<file path="src/rtl/multicycle_controller_if.sv">
// multicycle_controller_if: single-port memory handshake between the controller and memory.
// Latency: none; this interface is only a bundle of wires.
// Backpressure: MemReq is held until memory answers with MemReady.
interface multicycle_controller_if;
  logic MemReq;
  logic MemWrite;
  logic IorD;
  logic MemReady;

  // Controller side: issues requests and waits for completion.
  modport master (
    output MemReq,
    output MemWrite,
    output IorD,
    input  MemReady
  );

  // Memory side: observes requests and signals completion.
  modport slave (
    input  MemReq,
    input  MemWrite,
    input  IorD,
    output MemReady
  );
endinterface

</file>
<file path="src/rtl/multicycle_controller.sv">
// multicycle_controller: Moore FSM that sequences a multicycle MIPS datapath (fetch/decode/exec/mem/wb).
// Latency: R-type/addi/sw take 4 cycles, lw 5 and beq/j 3 when MemReady answers the first request.
// Backpressure: the FSM stalls in FETCH/MEMRD/MEMWR until MemReady. After MEM_TIMEOUT wait cycles it pulses MemErr and refetches.
// Optional: define CONTROLLER_BNE_EN to add bne through the BRANCH_NE state (encoding 12).
module multicycle_controller #(
  parameter int ALUCTRL_W   = 3,
  parameter int MEM_TIMEOUT = 15
) (
  input  logic                 CLK,
  input  logic                 RST_N,
  multicycle_controller_if.master mem,
  input  logic [5:0]           OP,
  input  logic [5:0]           Funct,
  input  logic                 Zero,
  output logic                 IRWrite,
  output logic                 RegDst,
  output logic                 MemtoReg,
  output logic                 RegWrite,
  output logic                 ALUSrcA,
  output logic [1:0]           ALUSrcB,
  output logic [ALUCTRL_W-1:0] ALUControl,
  output logic [1:0]           PCSrc,
  output logic                 PCEn,
  output logic                 Illegal,
  output logic                 MemErr,
  output logic [3:0]           State
);

  localparam int CNT_W = (MEM_TIMEOUT < 1) ? 1 : $clog2(MEM_TIMEOUT + 1);

  typedef enum logic [3:0] {
    S_FETCH   = 4'd0,
    S_DECODE  = 4'd1,
    S_MEMADR  = 4'd2,
    S_MEMRD   = 4'd3,
    S_MEMWB   = 4'd4,
    S_MEMWR   = 4'd5,
    S_EXECUTE = 4'd6,
    S_ALUWB   = 4'd7,
    S_BRANCH  = 4'd8,
    S_ADDIEX  = 4'd9,
    S_ADDIWB  = 4'd10,
    S_JUMP    = 4'd11
`ifdef CONTROLLER_BNE_EN
    , S_BNE   = 4'd12
`endif
  } state_t;

  state_t           r_state;
  state_t           w_next;
  logic [CNT_W-1:0] r_cnt;

  logic       w_wait, w_tmo, w_funct_ok;
  logic       w_memreq, w_memwrite, w_iord, w_irwrite, w_regdst, w_memtoreg, w_regwrite;
  logic       w_alusrca, w_pcwrite, w_branch, w_branchne, w_illegal;
  logic [1:0] w_alusrcb, w_aluop, w_pcsrc;
  logic [2:0] w_alu3;

  // A memory state is waiting whenever memory has not answered yet this cycle.
  assign w_wait = ((r_state == S_FETCH) || (r_state == S_MEMRD) || (r_state == S_MEMWR)) && !mem.MemReady;
  assign w_tmo  = (MEM_TIMEOUT != 0) && w_wait && (r_cnt == CNT_W'(MEM_TIMEOUT));

  assign w_funct_ok = (Funct == 6'b100000) || (Funct == 6'b100010) || (Funct == 6'b100100) ||
                      (Funct == 6'b100101) || (Funct == 6'b101010);

  // State register; reset abandons any in-flight access and restarts at FETCH.
  always_ff @(posedge CLK) begin
    if (!RST_N) r_state <= S_FETCH;
    else        r_state <= w_next;
  end

  // Wait counter: runs only while a memory state waits, cleared on completion, timeout or leaving the state.
  always_ff @(posedge CLK) begin
    if (!RST_N)                r_cnt <= '0;
    else if (!w_wait || w_tmo) r_cnt <= '0;
    else                       r_cnt <= r_cnt + 1'b1;
  end

  // Next-state and Moore control decode; every field defaults to 0.
  always_comb begin
    w_next     = r_state;
    w_memreq   = 1'b0;
    w_memwrite = 1'b0;
    w_iord     = 1'b0;
    w_irwrite  = 1'b0;
    w_regdst   = 1'b0;
    w_memtoreg = 1'b0;
    w_regwrite = 1'b0;
    w_alusrca  = 1'b0;
    w_alusrcb  = 2'b00;
    w_aluop    = 2'b00;
    w_pcsrc    = 2'b00;
    w_pcwrite  = 1'b0;
    w_branch   = 1'b0;
    w_branchne = 1'b0;
    w_illegal  = 1'b0;
    case (r_state)
      S_FETCH: begin
        w_memreq  = 1'b1;
        w_alusrcb = 2'b01;
        if (mem.MemReady) begin
          w_irwrite = 1'b1;
          w_pcwrite = 1'b1;
          w_next    = S_DECODE;
        end else if (w_tmo) begin
          w_next = S_FETCH;
        end
      end
      S_DECODE: begin
        w_alusrcb = 2'b11;
        case (OP)
          6'b100011, 6'b101011: w_next = S_MEMADR;
          6'b000000: begin
            if (w_funct_ok) begin
              w_next = S_EXECUTE;
            end else begin
              w_illegal = 1'b1;
              w_next    = S_FETCH;
            end
          end
          6'b000100: w_next = S_BRANCH;
          6'b001000: w_next = S_ADDIEX;
          6'b000010: w_next = S_JUMP;
`ifdef CONTROLLER_BNE_EN
          6'b000101: w_next = S_BNE;
`endif
          default: begin
            w_illegal = 1'b1;
            w_next    = S_FETCH;
          end
        endcase
      end
      S_MEMADR: begin
        w_alusrca = 1'b1;
        w_alusrcb = 2'b10;
        w_next    = (OP == 6'b101011) ? S_MEMWR : S_MEMRD;
      end
      S_MEMRD: begin
        w_memreq = 1'b1;
        w_iord   = 1'b1;
        if (mem.MemReady) w_next = S_MEMWB;
        else if (w_tmo)   w_next = S_FETCH;
      end
      S_MEMWB: begin
        w_memtoreg = 1'b1;
        w_regwrite = 1'b1;
        w_next     = S_FETCH;
      end
      S_MEMWR: begin
        w_memreq   = 1'b1;
        w_memwrite = 1'b1;
        w_iord     = 1'b1;
        if (mem.MemReady || w_tmo) w_next = S_FETCH;
      end
      S_EXECUTE: begin
        w_alusrca = 1'b1;
        w_aluop   = 2'b10;
        w_next    = S_ALUWB;
      end
      S_ALUWB: begin
        w_regdst   = 1'b1;
        w_regwrite = 1'b1;
        w_next     = S_FETCH;
      end
      S_BRANCH: begin
        w_alusrca = 1'b1;
        w_aluop   = 2'b01;
        w_pcsrc   = 2'b01;
        w_branch  = 1'b1;
        w_next    = S_FETCH;
      end
      S_ADDIEX: begin
        w_alusrca = 1'b1;
        w_alusrcb = 2'b10;
        w_next    = S_ADDIWB;
      end
      S_ADDIWB: begin
        w_regwrite = 1'b1;
        w_next     = S_FETCH;
      end
      S_JUMP: begin
        w_pcsrc   = 2'b10;
        w_pcwrite = 1'b1;
        w_next    = S_FETCH;
      end
`ifdef CONTROLLER_BNE_EN
      S_BNE: begin
        w_alusrca  = 1'b1;
        w_aluop    = 2'b01;
        w_pcsrc    = 2'b01;
        w_branchne = 1'b1;
        w_next     = S_FETCH;
      end
`endif
      default: w_next = S_FETCH;
    endcase
  end

  // ALU decoder: the operation comes from ALUOp, or from Funct for R-type.
  always_comb begin
    w_alu3 = 3'b010;
    case (w_aluop)
      2'b01: w_alu3 = 3'b110;
      2'b10: begin
        case (Funct)
          6'b100010: w_alu3 = 3'b110;
          6'b100100: w_alu3 = 3'b000;
          6'b100101: w_alu3 = 3'b001;
          6'b101010: w_alu3 = 3'b111;
          default:   w_alu3 = 3'b010;
        endcase
      end
      default: w_alu3 = 3'b010;
    endcase
  end

  // Write strobes and pulses are masked while reset is asserted, so nothing commits during reset.
  assign mem.MemReq   = w_memreq & RST_N;
  assign mem.MemWrite = w_memwrite & RST_N;
  assign mem.IorD     = w_iord;
  assign IRWrite      = w_irwrite & RST_N;
  assign RegDst       = w_regdst;
  assign MemtoReg     = w_memtoreg;
  assign RegWrite     = w_regwrite & RST_N;
  assign ALUSrcA      = w_alusrca;
  assign ALUSrcB      = w_alusrcb;
  assign ALUControl   = ALUCTRL_W'(w_alu3);
  assign PCSrc        = w_pcsrc;
  assign PCEn         = (w_pcwrite | (w_branch & Zero) | (w_branchne & ~Zero)) & RST_N;
  assign Illegal      = w_illegal & RST_N;
  assign MemErr       = w_tmo & RST_N;
  assign State        = r_state;

endmodule

</file>
<file path="src/flat_wrapper.sv">
// flat-port wrapper written by rule: the top's interface ports become plain ports
module multicycle_controller_flat 
#(
  parameter int ALUCTRL_W   = 3,
  parameter int MEM_TIMEOUT = 15
)
  (CLK, RST_N, OP, Funct, Zero, IRWrite, RegDst, MemtoReg, RegWrite, ALUSrcA, ALUSrcB, ALUControl, PCSrc, PCEn, Illegal, MemErr, State, mem_MemReq, mem_MemWrite, mem_IorD, mem_MemReady);
  multicycle_controller_if mem_i ();
  input  logic CLK;
  input  logic RST_N;
  input  logic [5:0] OP;
  input  logic [5:0] Funct;
  input  logic Zero;
  output logic IRWrite;
  output logic RegDst;
  output logic MemtoReg;
  output logic RegWrite;
  output logic ALUSrcA;
  output logic [1:0] ALUSrcB;
  output logic [ALUCTRL_W-1:0] ALUControl;
  output logic [1:0] PCSrc;
  output logic PCEn;
  output logic Illegal;
  output logic MemErr;
  output logic [3:0] State;
  output wire logic [$bits(mem_i.MemReq)-1:0] mem_MemReq;
  output wire logic [$bits(mem_i.MemWrite)-1:0] mem_MemWrite;
  output wire logic [$bits(mem_i.IorD)-1:0] mem_IorD;
  input wire logic [$bits(mem_i.MemReady)-1:0] mem_MemReady;
  assign mem_MemReq = mem_i.MemReq;
  assign mem_MemWrite = mem_i.MemWrite;
  assign mem_IorD = mem_i.IorD;
  assign mem_i.MemReady = mem_MemReady;
  multicycle_controller #(.ALUCTRL_W(ALUCTRL_W), .MEM_TIMEOUT(MEM_TIMEOUT)) u_core (.CLK(CLK), .RST_N(RST_N), .mem(mem_i), .OP(OP), .Funct(Funct), .Zero(Zero), .IRWrite(IRWrite), .RegDst(RegDst), .MemtoReg(MemtoReg), .RegWrite(RegWrite), .ALUSrcA(ALUSrcA), .ALUSrcB(ALUSrcB), .ALUControl(ALUControl), .PCSrc(PCSrc), .PCEn(PCEn), .Illegal(Illegal), .MemErr(MemErr), .State(State));
endmodule
</file>
<file path="config.mk">
export PLATFORM = asap7
export DESIGN_NAME = multicycle_controller_flat
export DESIGN_NICKNAME = d
export VERILOG_FILES = /design/src/rtl/multicycle_controller_if.sv /design/src/rtl/multicycle_controller.sv /design/src/flat_wrapper.sv
export SDC_FILE = /design/constraint.sdc
export NUM_CORES = 1
export LEC_CHECK = 0
export BUFFER_PORTS_ARGS = -buffer_cell BUFx2_ASAP7_75t_R
export CELL_PAD_IN_SITES_DETAIL_PLACEMENT = 0
export CELL_PAD_IN_SITES_GLOBAL_PLACEMENT = 1
export CORE_MARGIN = 1.2
export CORE_UTILIZATION = 35
export CORNER = WC
export CTS_CLUSTER_DIAMETER = 40
export DETAILED_ROUTE_END_ITERATION = 10
export PLACE_DENSITY_LB_ADDON = 0.1
export SLEW_MARGIN = 20
export SYNTH_ARGS = -nofsm -noshare
export SYNTH_HDL_FRONTEND = slang
export SYNTH_SLANG_ARGS = --single-unit
</file>
<file path="constraint.sdc">
# times in ps, capacitances in fF
create_clock -name CLK -period 870 [get_ports CLK]
set_clock_uncertainty 15 [all_clocks]
set_input_delay 87 -clock CLK [delete_from_list [all_inputs] [get_ports CLK]]
set_output_delay 87 -clock CLK [all_outputs]
set_load 1 [all_outputs]
</file>
======== After elaboration in Yosys (flattened, before gate mapping) ========
Cells that the tools add are included.
cells by class
  $add $sub $neg .......................... 1
  eq/ne operators ......................... 25
  mux-type cells .......................... 27
  bitwise logic cells ..................... 10
  reductions and logical operators ........ 22
operators by type and width
  operator             count
  $eq 6x6->1 const B   7
  $pmux 4 s7           1
  $eq 4x4->1 const B   5
  $pmux 4 s5           1
  $eq 4x3->1 const B   4
  $mux 4               4
  $mux 1               12
  $pmux 3 s4           1
  $and 1x1->1          8
  $eq 4x2->1 const B   2
  $logic_or 1x1->1     8
  $pmux 2 s2           2
  $reduce_or 2->1      4
  $eq 6x2->1 const B   1
  $eq 6x3->1 const B   1
  $eq 6x4->1 const B   1
  $logic_not 6->1      1
  $mux 3               2
  $pmux 2 s3           1
  $pmux 3 s2           1
  $reduce_or 3->1      2
  $reduce_or 5->1      1
  $add 4x1->4 const B  1
  $eq 4x1->1 const B   1
  other kinds (10)     13
word-level totals
  register bits ........................... 8
  output and inout port bits .............. 22

======== Logic depth before layout (Yosys ltp) ========
Gate-level depths: netlist of run 1.
  depth after elaboration ................. 9
  depth in mapped cells ................... 5
  depth with buffers taken out ............ 4

======== Worst setup path after synthesis of run 1 ========
OpenSTA, ideal clock, no wires.
  path kind ............................... reg-to-output
  from .................................... reg u_core.r_state[1] (netlist: u_core.State[1])
  to ...................................... out PCEn
  data arrival time ....................... 285.9 ps
  data required time ...................... 768.0 ps
  slack ................................... 482.1 ps
  stages on the path, launching flop included .. 6
  buffers on the path ..................... 2
  path through ............................ DFFHQNx1 > BUFx3 > NOR2x1 > AND2x2 > OA211x2 > BUFx2
between the ends
  longest elaborated chain between the ends .. 5
ends and longest elaborated chain
  what                    line                          source
  from (decl)             multicycle_controller.sv:49   state_t r_state;
  from (signal assigned)  multicycle_controller.sv:69   else r_state <= w_next;
  $eq 4x4->1              multicycle_controller.sv:97   case (r_state)
  $mux 1                  multicycle_controller.sv:97
  $and 1x1->1             multicycle_controller.sv:229  assign PCEn = (w_pcwrite | (w_branch & Zero) | (w_branchne & ~Zero)) & RST_N;
  $or 1x1->1 *            multicycle_controller.sv:229
  $and 1x1->1 *           multicycle_controller.sv:229
  to (decl)               flat_wrapper.sv:22            output logic PCEn;
Mark *: on every way between the ends. The rest lies on a longest branch, timed or not.

======== Final worst setup path of run 1 ========
  from .................................... reg u_core.r_state[1] (netlist: u_core.State[1])
  to ...................................... out MemErr
between the ends
  longest elaborated chain between the ends .. 6
ends and longest elaborated chain
  what                                                  line                          source
  $eq 4x2->1 / $logic_not 4->1 (equally long branches)  multicycle_controller.sv:60   assign w_wait = ((r_state == S_FETCH) || (r_state == S_MEMRD) || (r_state == S_MEMWR)) && !mem.MemReady;
  $logic_or 1x1->1                                      multicycle_controller.sv:60
  $logic_or 1x1->1 *                                    multicycle_controller.sv:60
  $logic_and 1x1->1 *                                   multicycle_controller.sv:60
  $logic_and 1x1->1 *                                   multicycle_controller.sv:61   assign w_tmo = (MEM_TIMEOUT != 0) && w_wait && (r_cnt == CNT_W'(MEM_TIMEOUT));
  $and 1x1->1 *                                         multicycle_controller.sv:231  assign MemErr = w_tmo & RST_N;
  to (decl)                                             flat_wrapper.sv:24            output logic MemErr;
Marked as above.

==> results.md, run 1 <==
* Peak supply drop at 340 uV
* WP buf/inv at 1
* Delay-heaviest family, CP: simple AND/OR/NAND/NOR gates
* # hold bufs at CTS at 0
* Ys flop type: DFFHQNx1
* Clock transition at the registers of the reported paths at roughly 25 ps
* Netlist cell types at 31
* Layout area overhead at 27.7%
* Critical Path RT at approximately 770 ps
* Share of layout cells above drive strength 1 at around half
* Fin crit share at 62.6%
* Mapped Area at ~13 um^2
* Worst path arrival time at 442 ps
* Worst skew pair latency at roughly 55 ps
* Final GP Congestion at 0.525
* Largest net degree at the start of global routing at 17
* Final Hold Vio Count at 0
* Unrepaired setup endpoints after global routing: no
* Worst-path cell chain: XOR2x1, OR2x2, AND5x2, AND2x2, BUFx2
* Reg2Reg Capture Point: u_core.r_cnt[2]
* Worst Hold End: u_core.State[0]
* Row count at 22
* Drt total wl at 318 um
* Synth Instances at 118
* TNS Setup at 0 ps
* Setup CP Type: reg2out
* Most common cell after layout, fill and taps aside: BUFx2
* Crit-path max cell delay at around 150 ps
* Via count at roughly 1200
* CP startpoint: u_core.State[1]
* Max FO, Critical Path at 13
* CP max-delay cell: DFFHQNx1
* Final net count at 169
* Antenna Cells at 0
* First-pass GRT wire length at between 500 and 600 um
* Least-Margin Pin Slew at approximately 180 ps
* Num ports at 38
* Hold Path Stages at 2
* Drt wl/cell at between 1.5 and 2 um
* Die X at 8.53 um
* DIE HEIGHT at around 8.5 um
* Vias per std cell at around 6.3
* Max_cap viols at 0
* CP Launch Type: flip-flop
* Tmin final at between 500 and 600 ps
* Buffers on Ports at 37
* R2r worst-path depth at 4
* Overflow after GRT at 0
* Final setup viols at 0
* Gr usage total at 5.66%
* TritonCTS clock tree: done
* Worst hold path class: in2reg
* Hold slack at 67.0 ps
* Reg2reg start: u_core.State[1]
* ANT nets after route at 0
* Die area at about 73 um^2
* Initial core utilization at approximately 37%
* Yosys reg bits at 8
* Drc violations at 0
* Clock buffer depth at 2
* P_leak at 221 nW
* Slew Viols, Final at 0
* Synth Area per Inst at between 0.1 and 0.15 um^2
* Post-CTS setup buffers at 0
* Max_slew headroom at 43.6%
* Outcome: finished clean
* Yosys Warn Count at 1
* Dpl hpwl at 258 um
* Final WS setup at between 300 and 400 ps
* Post-cts resize count at 0
* Htree depth at 1
* Core area at between 30 and 40 um^2
* Sequential area share after synthesis at between 10% and 20%
* Root Driver: BUFx2
* Syn Nets at ~130
* Flop-to-flop setup slack at 467 ps
* Min-delay src: RST_N
* Post-Place Worst Slack at 393 ps
* Fmax at ~1800 MHz
* Clk sinks at 8
* Filler cells at 220
* 1st-iter DRT viols at 12
* Post-synthesis async set-or-reset flop share at 0%
* TritonCTS buffer count at 3
* Vias in the first global route at ~1200
* CP Capture Type: primary output
* Drt pass-1 iters at 3
* Most frequent cells in the layout: BUFx2 (40), AND3x1 (17), AND2x2 (11)
* Pwr per Cell Area at 1360 mW/mm^2
[cells by family after synthesis]
logic type	Yosys count	share of synthesized area [%]
buffers and inverters	20	8.99
AND/OR/NAND/NOR	60	44.4
flip-flops	8	17.8
AO/OA/AOI/OAI	26	23.9
XOR/XNOR	4	4.99
[area by class of cell]
type,count,area (um^2),area share [%]
clock buffers,3,0.219,1.30
inverters,13,0.627,3.74
multi-input cells,90,9.62,57.3
flip-flops and latches,8,2.33,13.9
well taps,44,1.28,7.65
repair buffers,37,2.70,16.1
[worst max-delay path by stage]
stage                     cells past startpoint  slack (ps)      to
after floorplan                               5         482    PCEn
after global placement                        5         400  MemErr
after detailed placement                      5         393  MemErr
after CTS                                     5         328  MemErr
after global routing                          5         309  MemErr
final                                         5         326  MemErr
[per-layer routing]
metal / wire length [um] / GRT usage (%) / vias up
M1: - / - / 496
M2: 118 / 11.9 / 616
M3: 146 / 10.8 / 86
M4: 34 / 2.35 / 25
M5: 19 / 2.64 / 0
M6: 0 / 0 / 0
M7: 0 / 0 / -
[Yosys cell counts (2+ instances only)]
master | instances | area (um^2)
OA31x2 | 2 | 0.437
OA211x2 | 3 | 0.350
NAND2x1 | 3 | 0.262
BUFx3 | 3 | 0.262
XOR2x2 | 2 | 0.321
AND3x1 | 17 | 1.49
OA21x2 | 7 | 0.714
AND4x2 | 2 | 0.233
AND2x2 | 11 | 0.962
AND4x1 | 9 | 0.919
INVx1 | 9 | 0.394
INVx2 | 4 | 0.233
AOI211x1 | 3 | 0.525
OR2x2 | 2 | 0.175
NOR2x1 | 5 | 0.437
AO21x1 | 7 | 0.612
OR3x1 | 4 | 0.350
DFFHQNx1 | 8 | 2.33
OR4x1 | 2 | 0.204
BUFx2 | 4 | 0.292
[metrics by stage]
step	area (um^2)	instances	total power, mW	util [%]
floorplan	13.1	118	0.0149	-
global placement	16.6	192	0.0174	46.1
detailed placement	16.6	192	0.0175	46.1
CTS	16.8	195	0.0229	46.7
global route	16.8	195	0.0238	46.7
finish	16.8	195	0.0228	46.7
[state kept, by name (all words and copies together), names as in the netlist]
register      count
u_core.r_cnt      4
u_core.State      4
[report_power, final]
part | internal (mW) | switching (mW) | total, mW | leakage, nW
clock network | 0.00274 | 0.00287 | 0.00562 | 2.83
logic | 0.00396 | 0.00334 | 0.00750 | 198
registers | 0.00891 | 0.000711 | 0.00964 | 20.7
total | 0.0156 | 0.00692 | 0.0228 | 221
(Power assumes the default switching activity.)
==> run 2: changes to the inputs <==
--- a/config.mk
+++ b/config.mk
@@ -9,7 +9,7 @@
 export CELL_PAD_IN_SITES_DETAIL_PLACEMENT = 0
 export CELL_PAD_IN_SITES_GLOBAL_PLACEMENT = 1
 export CORE_MARGIN = 1.2
-export CORE_UTILIZATION = 35
+export CORE_UTILIZATION = 33
 export CORNER = WC
 export CTS_CLUSTER_DIAMETER = 40
 export DETAILED_ROUTE_END_ITERATION = 10
==> constraint.sdc (replaced) <==
# times in ps, capacitances in fF
create_clock -name CLK -period 500 [get_ports CLK]
set_clock_uncertainty 15 [all_clocks]
set_input_delay 50 -clock CLK [delete_from_list [all_inputs] [get_ports CLK]]
set_output_delay 50 -clock CLK [all_outputs]
set_load 1 [all_outputs]
==> results.md, run 2 (same netlist as run 1, synthesis figures left out) <==
* M2 WL at about 120 um
* Clk sinks at 8
* Most frequent cells in the layout: BUFx2 (44), AND3x1 (17), AND2x2 (11)
* Final GP Congestion at 0.487
* Drt pass-1 iters at 4
* Root Driver: BUFx2
* Post-cts resize count at 0
* Final net count at between 150 and 200
* Worst skew pair latency at approximately 55 ps
* Max_slew headroom at 54.4%
* Htree depth at 1
* Outcome: finished clean
* Crit-path max cell delay at around 120 ps
* Slew Viols, Final at 0
* Via count at around 1200
* Overflow after GRT at 0
* Multi-input gate area at ~9.6 um^2
* Max FO, Critical Path at 9
* Initial core utilization at between 30% and 40%
* Vias per std cell at 6.18
* Num ports at 38
* Vias in the first global route at about 1200
* Dpl hpwl at 269 um
* CP max-delay cell: DFFHQNx1
* Largest net degree at the start of global routing at 13
* Final setup viols at 0
* Clock transition at the registers of the reported paths at roughly 25 ps
* TritonCTS clock tree: done
* Buffers on Ports at 37
* Pwr Total at between 0.03 and 0.04 mW
* Fin cells at 199
* Core area at approximately 37 um^2
* TNS Setup at 0 ps
* 1st-iter DRT viols at 34
* Drc violations at 0
* Antenna Cells at 0
* Layout area overhead at 30.0%
* Unrepaired setup endpoints after global routing: no
* TritonCTS buffer count at 3
* P_leak at 227 nW
* Most common cell after layout, fill and taps aside: BUFx2
* Worst path arrival time at ~410 ps
* Post-CTS setup buffers at 0
* Worst-path cell chain: XOR2x1, OR2x2, AND5x2, AND2x2, BUFx2
* Critical Path RT at 435 ps
* DIE HEIGHT at around 8.7 um
* Fin crit share at between 90% and 100%
* Drt total wl at ~320 um
* CP Launch Type: flip-flop
* Drt wl/cell at ~1.6 um
* Final Hold Vio Count at 0
* Placed Cells at 196
* Filler cells at between 200 and 250
* Gr usage total at under 10%
* # hold bufs at CTS at 0
* Worst hold path class: in2reg
* Max_cap viols at 0
* Design Area, Final at ~17 um^2
* WL M4 at 30 um
* CP Capture Type: primary output
* WL M3 at around 150 um
* Die X at about 8.7 um
* Top Layer Used: M5
* Pwr per Cell Area at between 2000 and 2500 mW/mm^2
* Fmax at around 2100 MHz
* Row count at 22
* Peak supply drop at between 700 and 800 uV
* Die area at between 70 and 80 um^2
* Setup CP Type: reg2out
* Tmin final at 470 ps
* Clock buffer depth at 2
* Placed instance area at ~17 um^2
* ANT nets after route at 0
* First-pass GRT wire length at 519 um
* Seq. cell area at roughly 2.3 um^2
* Least-Margin Pin Slew at 146 ps
* Share of layout cells above drive strength 1 at about half
[run 2: cell types whose count changed in the layout (fill, tap and decap cells not counted), sizes merged]
cell / previous run / this run
BUF: 40 / 44
[run 2: layout make-up]
class	instances	area share (%)
flip-flops and latches	8	13.7
repair buffers	41	17.5
inverters	13	3.67
well taps	44	7.51
multi-input cells	90	56.4
clock buffers	3	1.28
[run 2: metal layers]
layer / vias up / track usage (%)
M7: - / 0
M6: 0 / 0
M5: 0 / 3.13
M4: 24 / 2.25
M3: 61 / 9.53
M2: 640 / 10.7
M1: 504 / -
[run 2: path summary, 6_finish.rpt]
check / start / to / slack [ps] / cells after the start
max: u_core.State[1] / MemErr / 30 / 5
min: RST_N / u_core.State[0] / 31 / 2
max reg2reg: u_core.State[1] / u_core.State[0] / 119 / 5
min reg2reg: u_core.r_cnt[3] / u_core.r_cnt[3] / 84 / 2
[run 2: worst max-delay path: cells and delay by family (launching register included)]
family                 cells  cell delay [ps]
XOR/XNOR                   1               58
AND/OR/NAND/NOR            3              143
flip-flops                 1              123
buffers and inverters      1               26
[run 2: stage by stage]
stage	setup WS [ps]	utilization [%]	hold slack, ps
floorplan	149	-	60.3
global placement	93.6	45.3	84.1
detailed placement	92.4	45.3	84.7
CTS	26.4	45.9	29.6
global route	10.3	45.9	29.2
finish	29.5	45.9	30.7
[run 2: power by group]
group / total [mW] / internal [mW] / switching (mW)
Clock: 0.00958 / 0.00476 / 0.00482
Combinational: 0.0134 / 0.00703 / 0.00613
Sequential: 0.0165 / 0.0155 / 0.000936
==> run 3: changes to the inputs <==
--- a/config.mk
+++ b/config.mk
@@ -14,6 +14,7 @@
 export CTS_CLUSTER_DIAMETER = 40
 export DETAILED_ROUTE_END_ITERATION = 10
 export PLACE_DENSITY_LB_ADDON = 0.1
+export RECOVER_POWER = 25
 export SLEW_MARGIN = 20
 export SYNTH_ARGS = -nofsm -noshare
 export SYNTH_HDL_FRONTEND = slang
==> results.md, run 3 (same netlist as run 1, synthesis figures left out) <==
* Via count at between 1000 and 1500
* Layout area overhead at 29.6%
* Fmax at roughly 2100 MHz
* Die X at 8.71 um
* Drt wl/cell at between 1.5 and 2 um
* DIE HEIGHT at a little under 9 um
* ANT nets after route at 0
* Final setup viols at 0
* Overflow after GRT at 0
* Final Hold Vio Count at 0
* Fin crit share at 94.9%
* Drc violations at 0
* Worst hold path class: in2reg
* Sw power at 0.0119 mW
* Flop-to-flop setup slack at roughly 120 ps
* 1st-iter DRT viols at 34
* Placed Cells at ~200
* Antenna Cells at 0
* Buffers on Ports at 37
* First-pass GRT wire length at about 520 um
* Pint at 0.0273 mW
* CP Capture Type: primary output
* Clk sinks at 8
* Min-delay src: RST_N
* Pwr per Cell Area at roughly 2300 mW/mm^2
* Max_slew headroom at 56.8%
* Unrepaired setup endpoints after global routing: no
* R2r worst-path depth at 5
* CP max-delay cell: DFFHQNx1
* Core area at 37.2 um^2
* Largest net degree at the start of global routing at 13
* Gr usage total at 5.21%
* Crit-path max cell delay at 134 ps
* Critical Path RT at between 400 and 500 ps
* Clock transition at the registers of the reported paths at 25 ps
* Worst skew pair latency at about 55 ps
* TNS Setup at 0 ps
* Most frequent cells in the layout: BUFx2 (44), AND3x1 (17), INVx1 (12)
* Reg2reg start: u_core.State[1]
* Crit path to: PCEn
* CP startpoint: u_core.State[3]
* Die area at about 76 um^2
* Worst path arrival time at ~400 ps
* Max FO, Critical Path at 12
* Clock power share at 24.3%
* Initial core utilization at a little over a third
* Combinational power share at around 34%
* Hold slack at a little over 30 ps
* Final GP Congestion at between 0.4 and 0.5
* Least-Margin Pin Slew at 138 ps
* Outcome: finished clean
* WL M3 at 146 um
* Setup CP Type: reg2out
* Share of layout cells above drive strength 1 at between 40% and 50%
* Final net count at between 150 and 200
* Drt total wl at about 320 um
* WL M4 at 30 um
* CP Launch Type: flip-flop
* Filler cells at between 200 and 250
* Post-cts resize count at 0
* Most common cell after layout, fill and taps aside: BUFx2
* Htree depth at 1
* Dpl hpwl at approximately 270 um
* Drt pass-1 iters at 4
* Row count at 22
* Worst-path cell chain: INVx1, AO21x1, AND3x1, OA211x2, BUFx2
* Root Driver: BUFx2
* Sequential power share at between 40% and 50%
* P_leak at 224 nW
* Slew Viols, Final at 0
* Tmin final at roughly 470 ps
* Peak supply drop at 716 uV
* Clock buffer depth at 2
* TritonCTS buffer count at 3
* TritonCTS clock tree: done
* M2 WL at 120 um
* # hold bufs at CTS at 0
* Num ports at 38
* Fin cells at 199
* Reg2Reg Capture Point: u_core.State[0]
* Max_cap viols at 0
* Switch share at between 30 and 40%
* Post-CTS setup buffers at 0
* Vias in the first global route at 1197
* Vias per std cell at ~6.2
## run 3: cell count changes in the layout (fill, tap and decap cells not counted)
cell / previous run / this run
INVx1: 9 / 12
INVx2: 4 / 1
## run 3: worst min path at each step
stage | endpoint | slack, ps | depth (start not counted)
after global routing | u_core.State[0] | 29 | 2
after detailed placement | u_core.r_cnt[3] | 85 | 2
after floorplan | u_core.State[3] | 60 | 2
after CTS | u_core.State[0] | 30 | 2
after global placement | u_core.r_cnt[3] | 84 | 2
final | u_core.State[0] | 31 | 2
## run 3: metrics by stage
stage / setup WS, ps / power [mW] / util, % / area (um^2)
after global routing: 6.53 / 0.0410 / 45.8 / 17.0
after CTS: 26.4 / 0.0398 / 45.9 / 17.1
after floorplan: 149 / 0.0258 / - / 13.1
final: 25.5 / 0.0394 / 45.8 / 17.0
after global placement: 93.6 / 0.0304 / 45.3 / 16.9
after detailed placement: 92.4 / 0.0304 / 45.3 / 16.9
## run 3: worst max-delay path, delay by kind of cell (launching register included)
kind	cells	cell delay, ps
flops	1	134
compound gates	2	93
buf+inv	2	101
simple gates	1	25
## run 3: layout make-up
type	instances	area (um^2)	area share [%]
inverter	13	0.583	3.42
timing repair buffer	41	2.99	17.6
tap	44	1.28	7.53
multi-input combinational	90	9.62	56.5
sequential	8	2.33	13.7
clock buffer	3	0.219	1.28
## run 3: power groups by stage
stage | combinational [mW] | clock, mW | sequential, mW
floorplan | 0.00917 | 0 | 0.0166
global placement | 0.0135 | 0 | 0.0170
detailed placement | 0.0134 | 0 | 0.0169
CTS | 0.0135 | 0.00981 | 0.0165
global route | 0.0141 | 0.0104 | 0.0165
finish | 0.0134 | 0.00958 | 0.0165
## run 3: routing by layer
layer	vias to the layer above	part of all wire, %	global-route usage (%)
M2	640	37	10.7
M5	0	7.5	3.13
M4	24	9.3	2.25
M1	504	-	-
M6	0	0	0
M7	-	0	0
M3	61	45	9.53
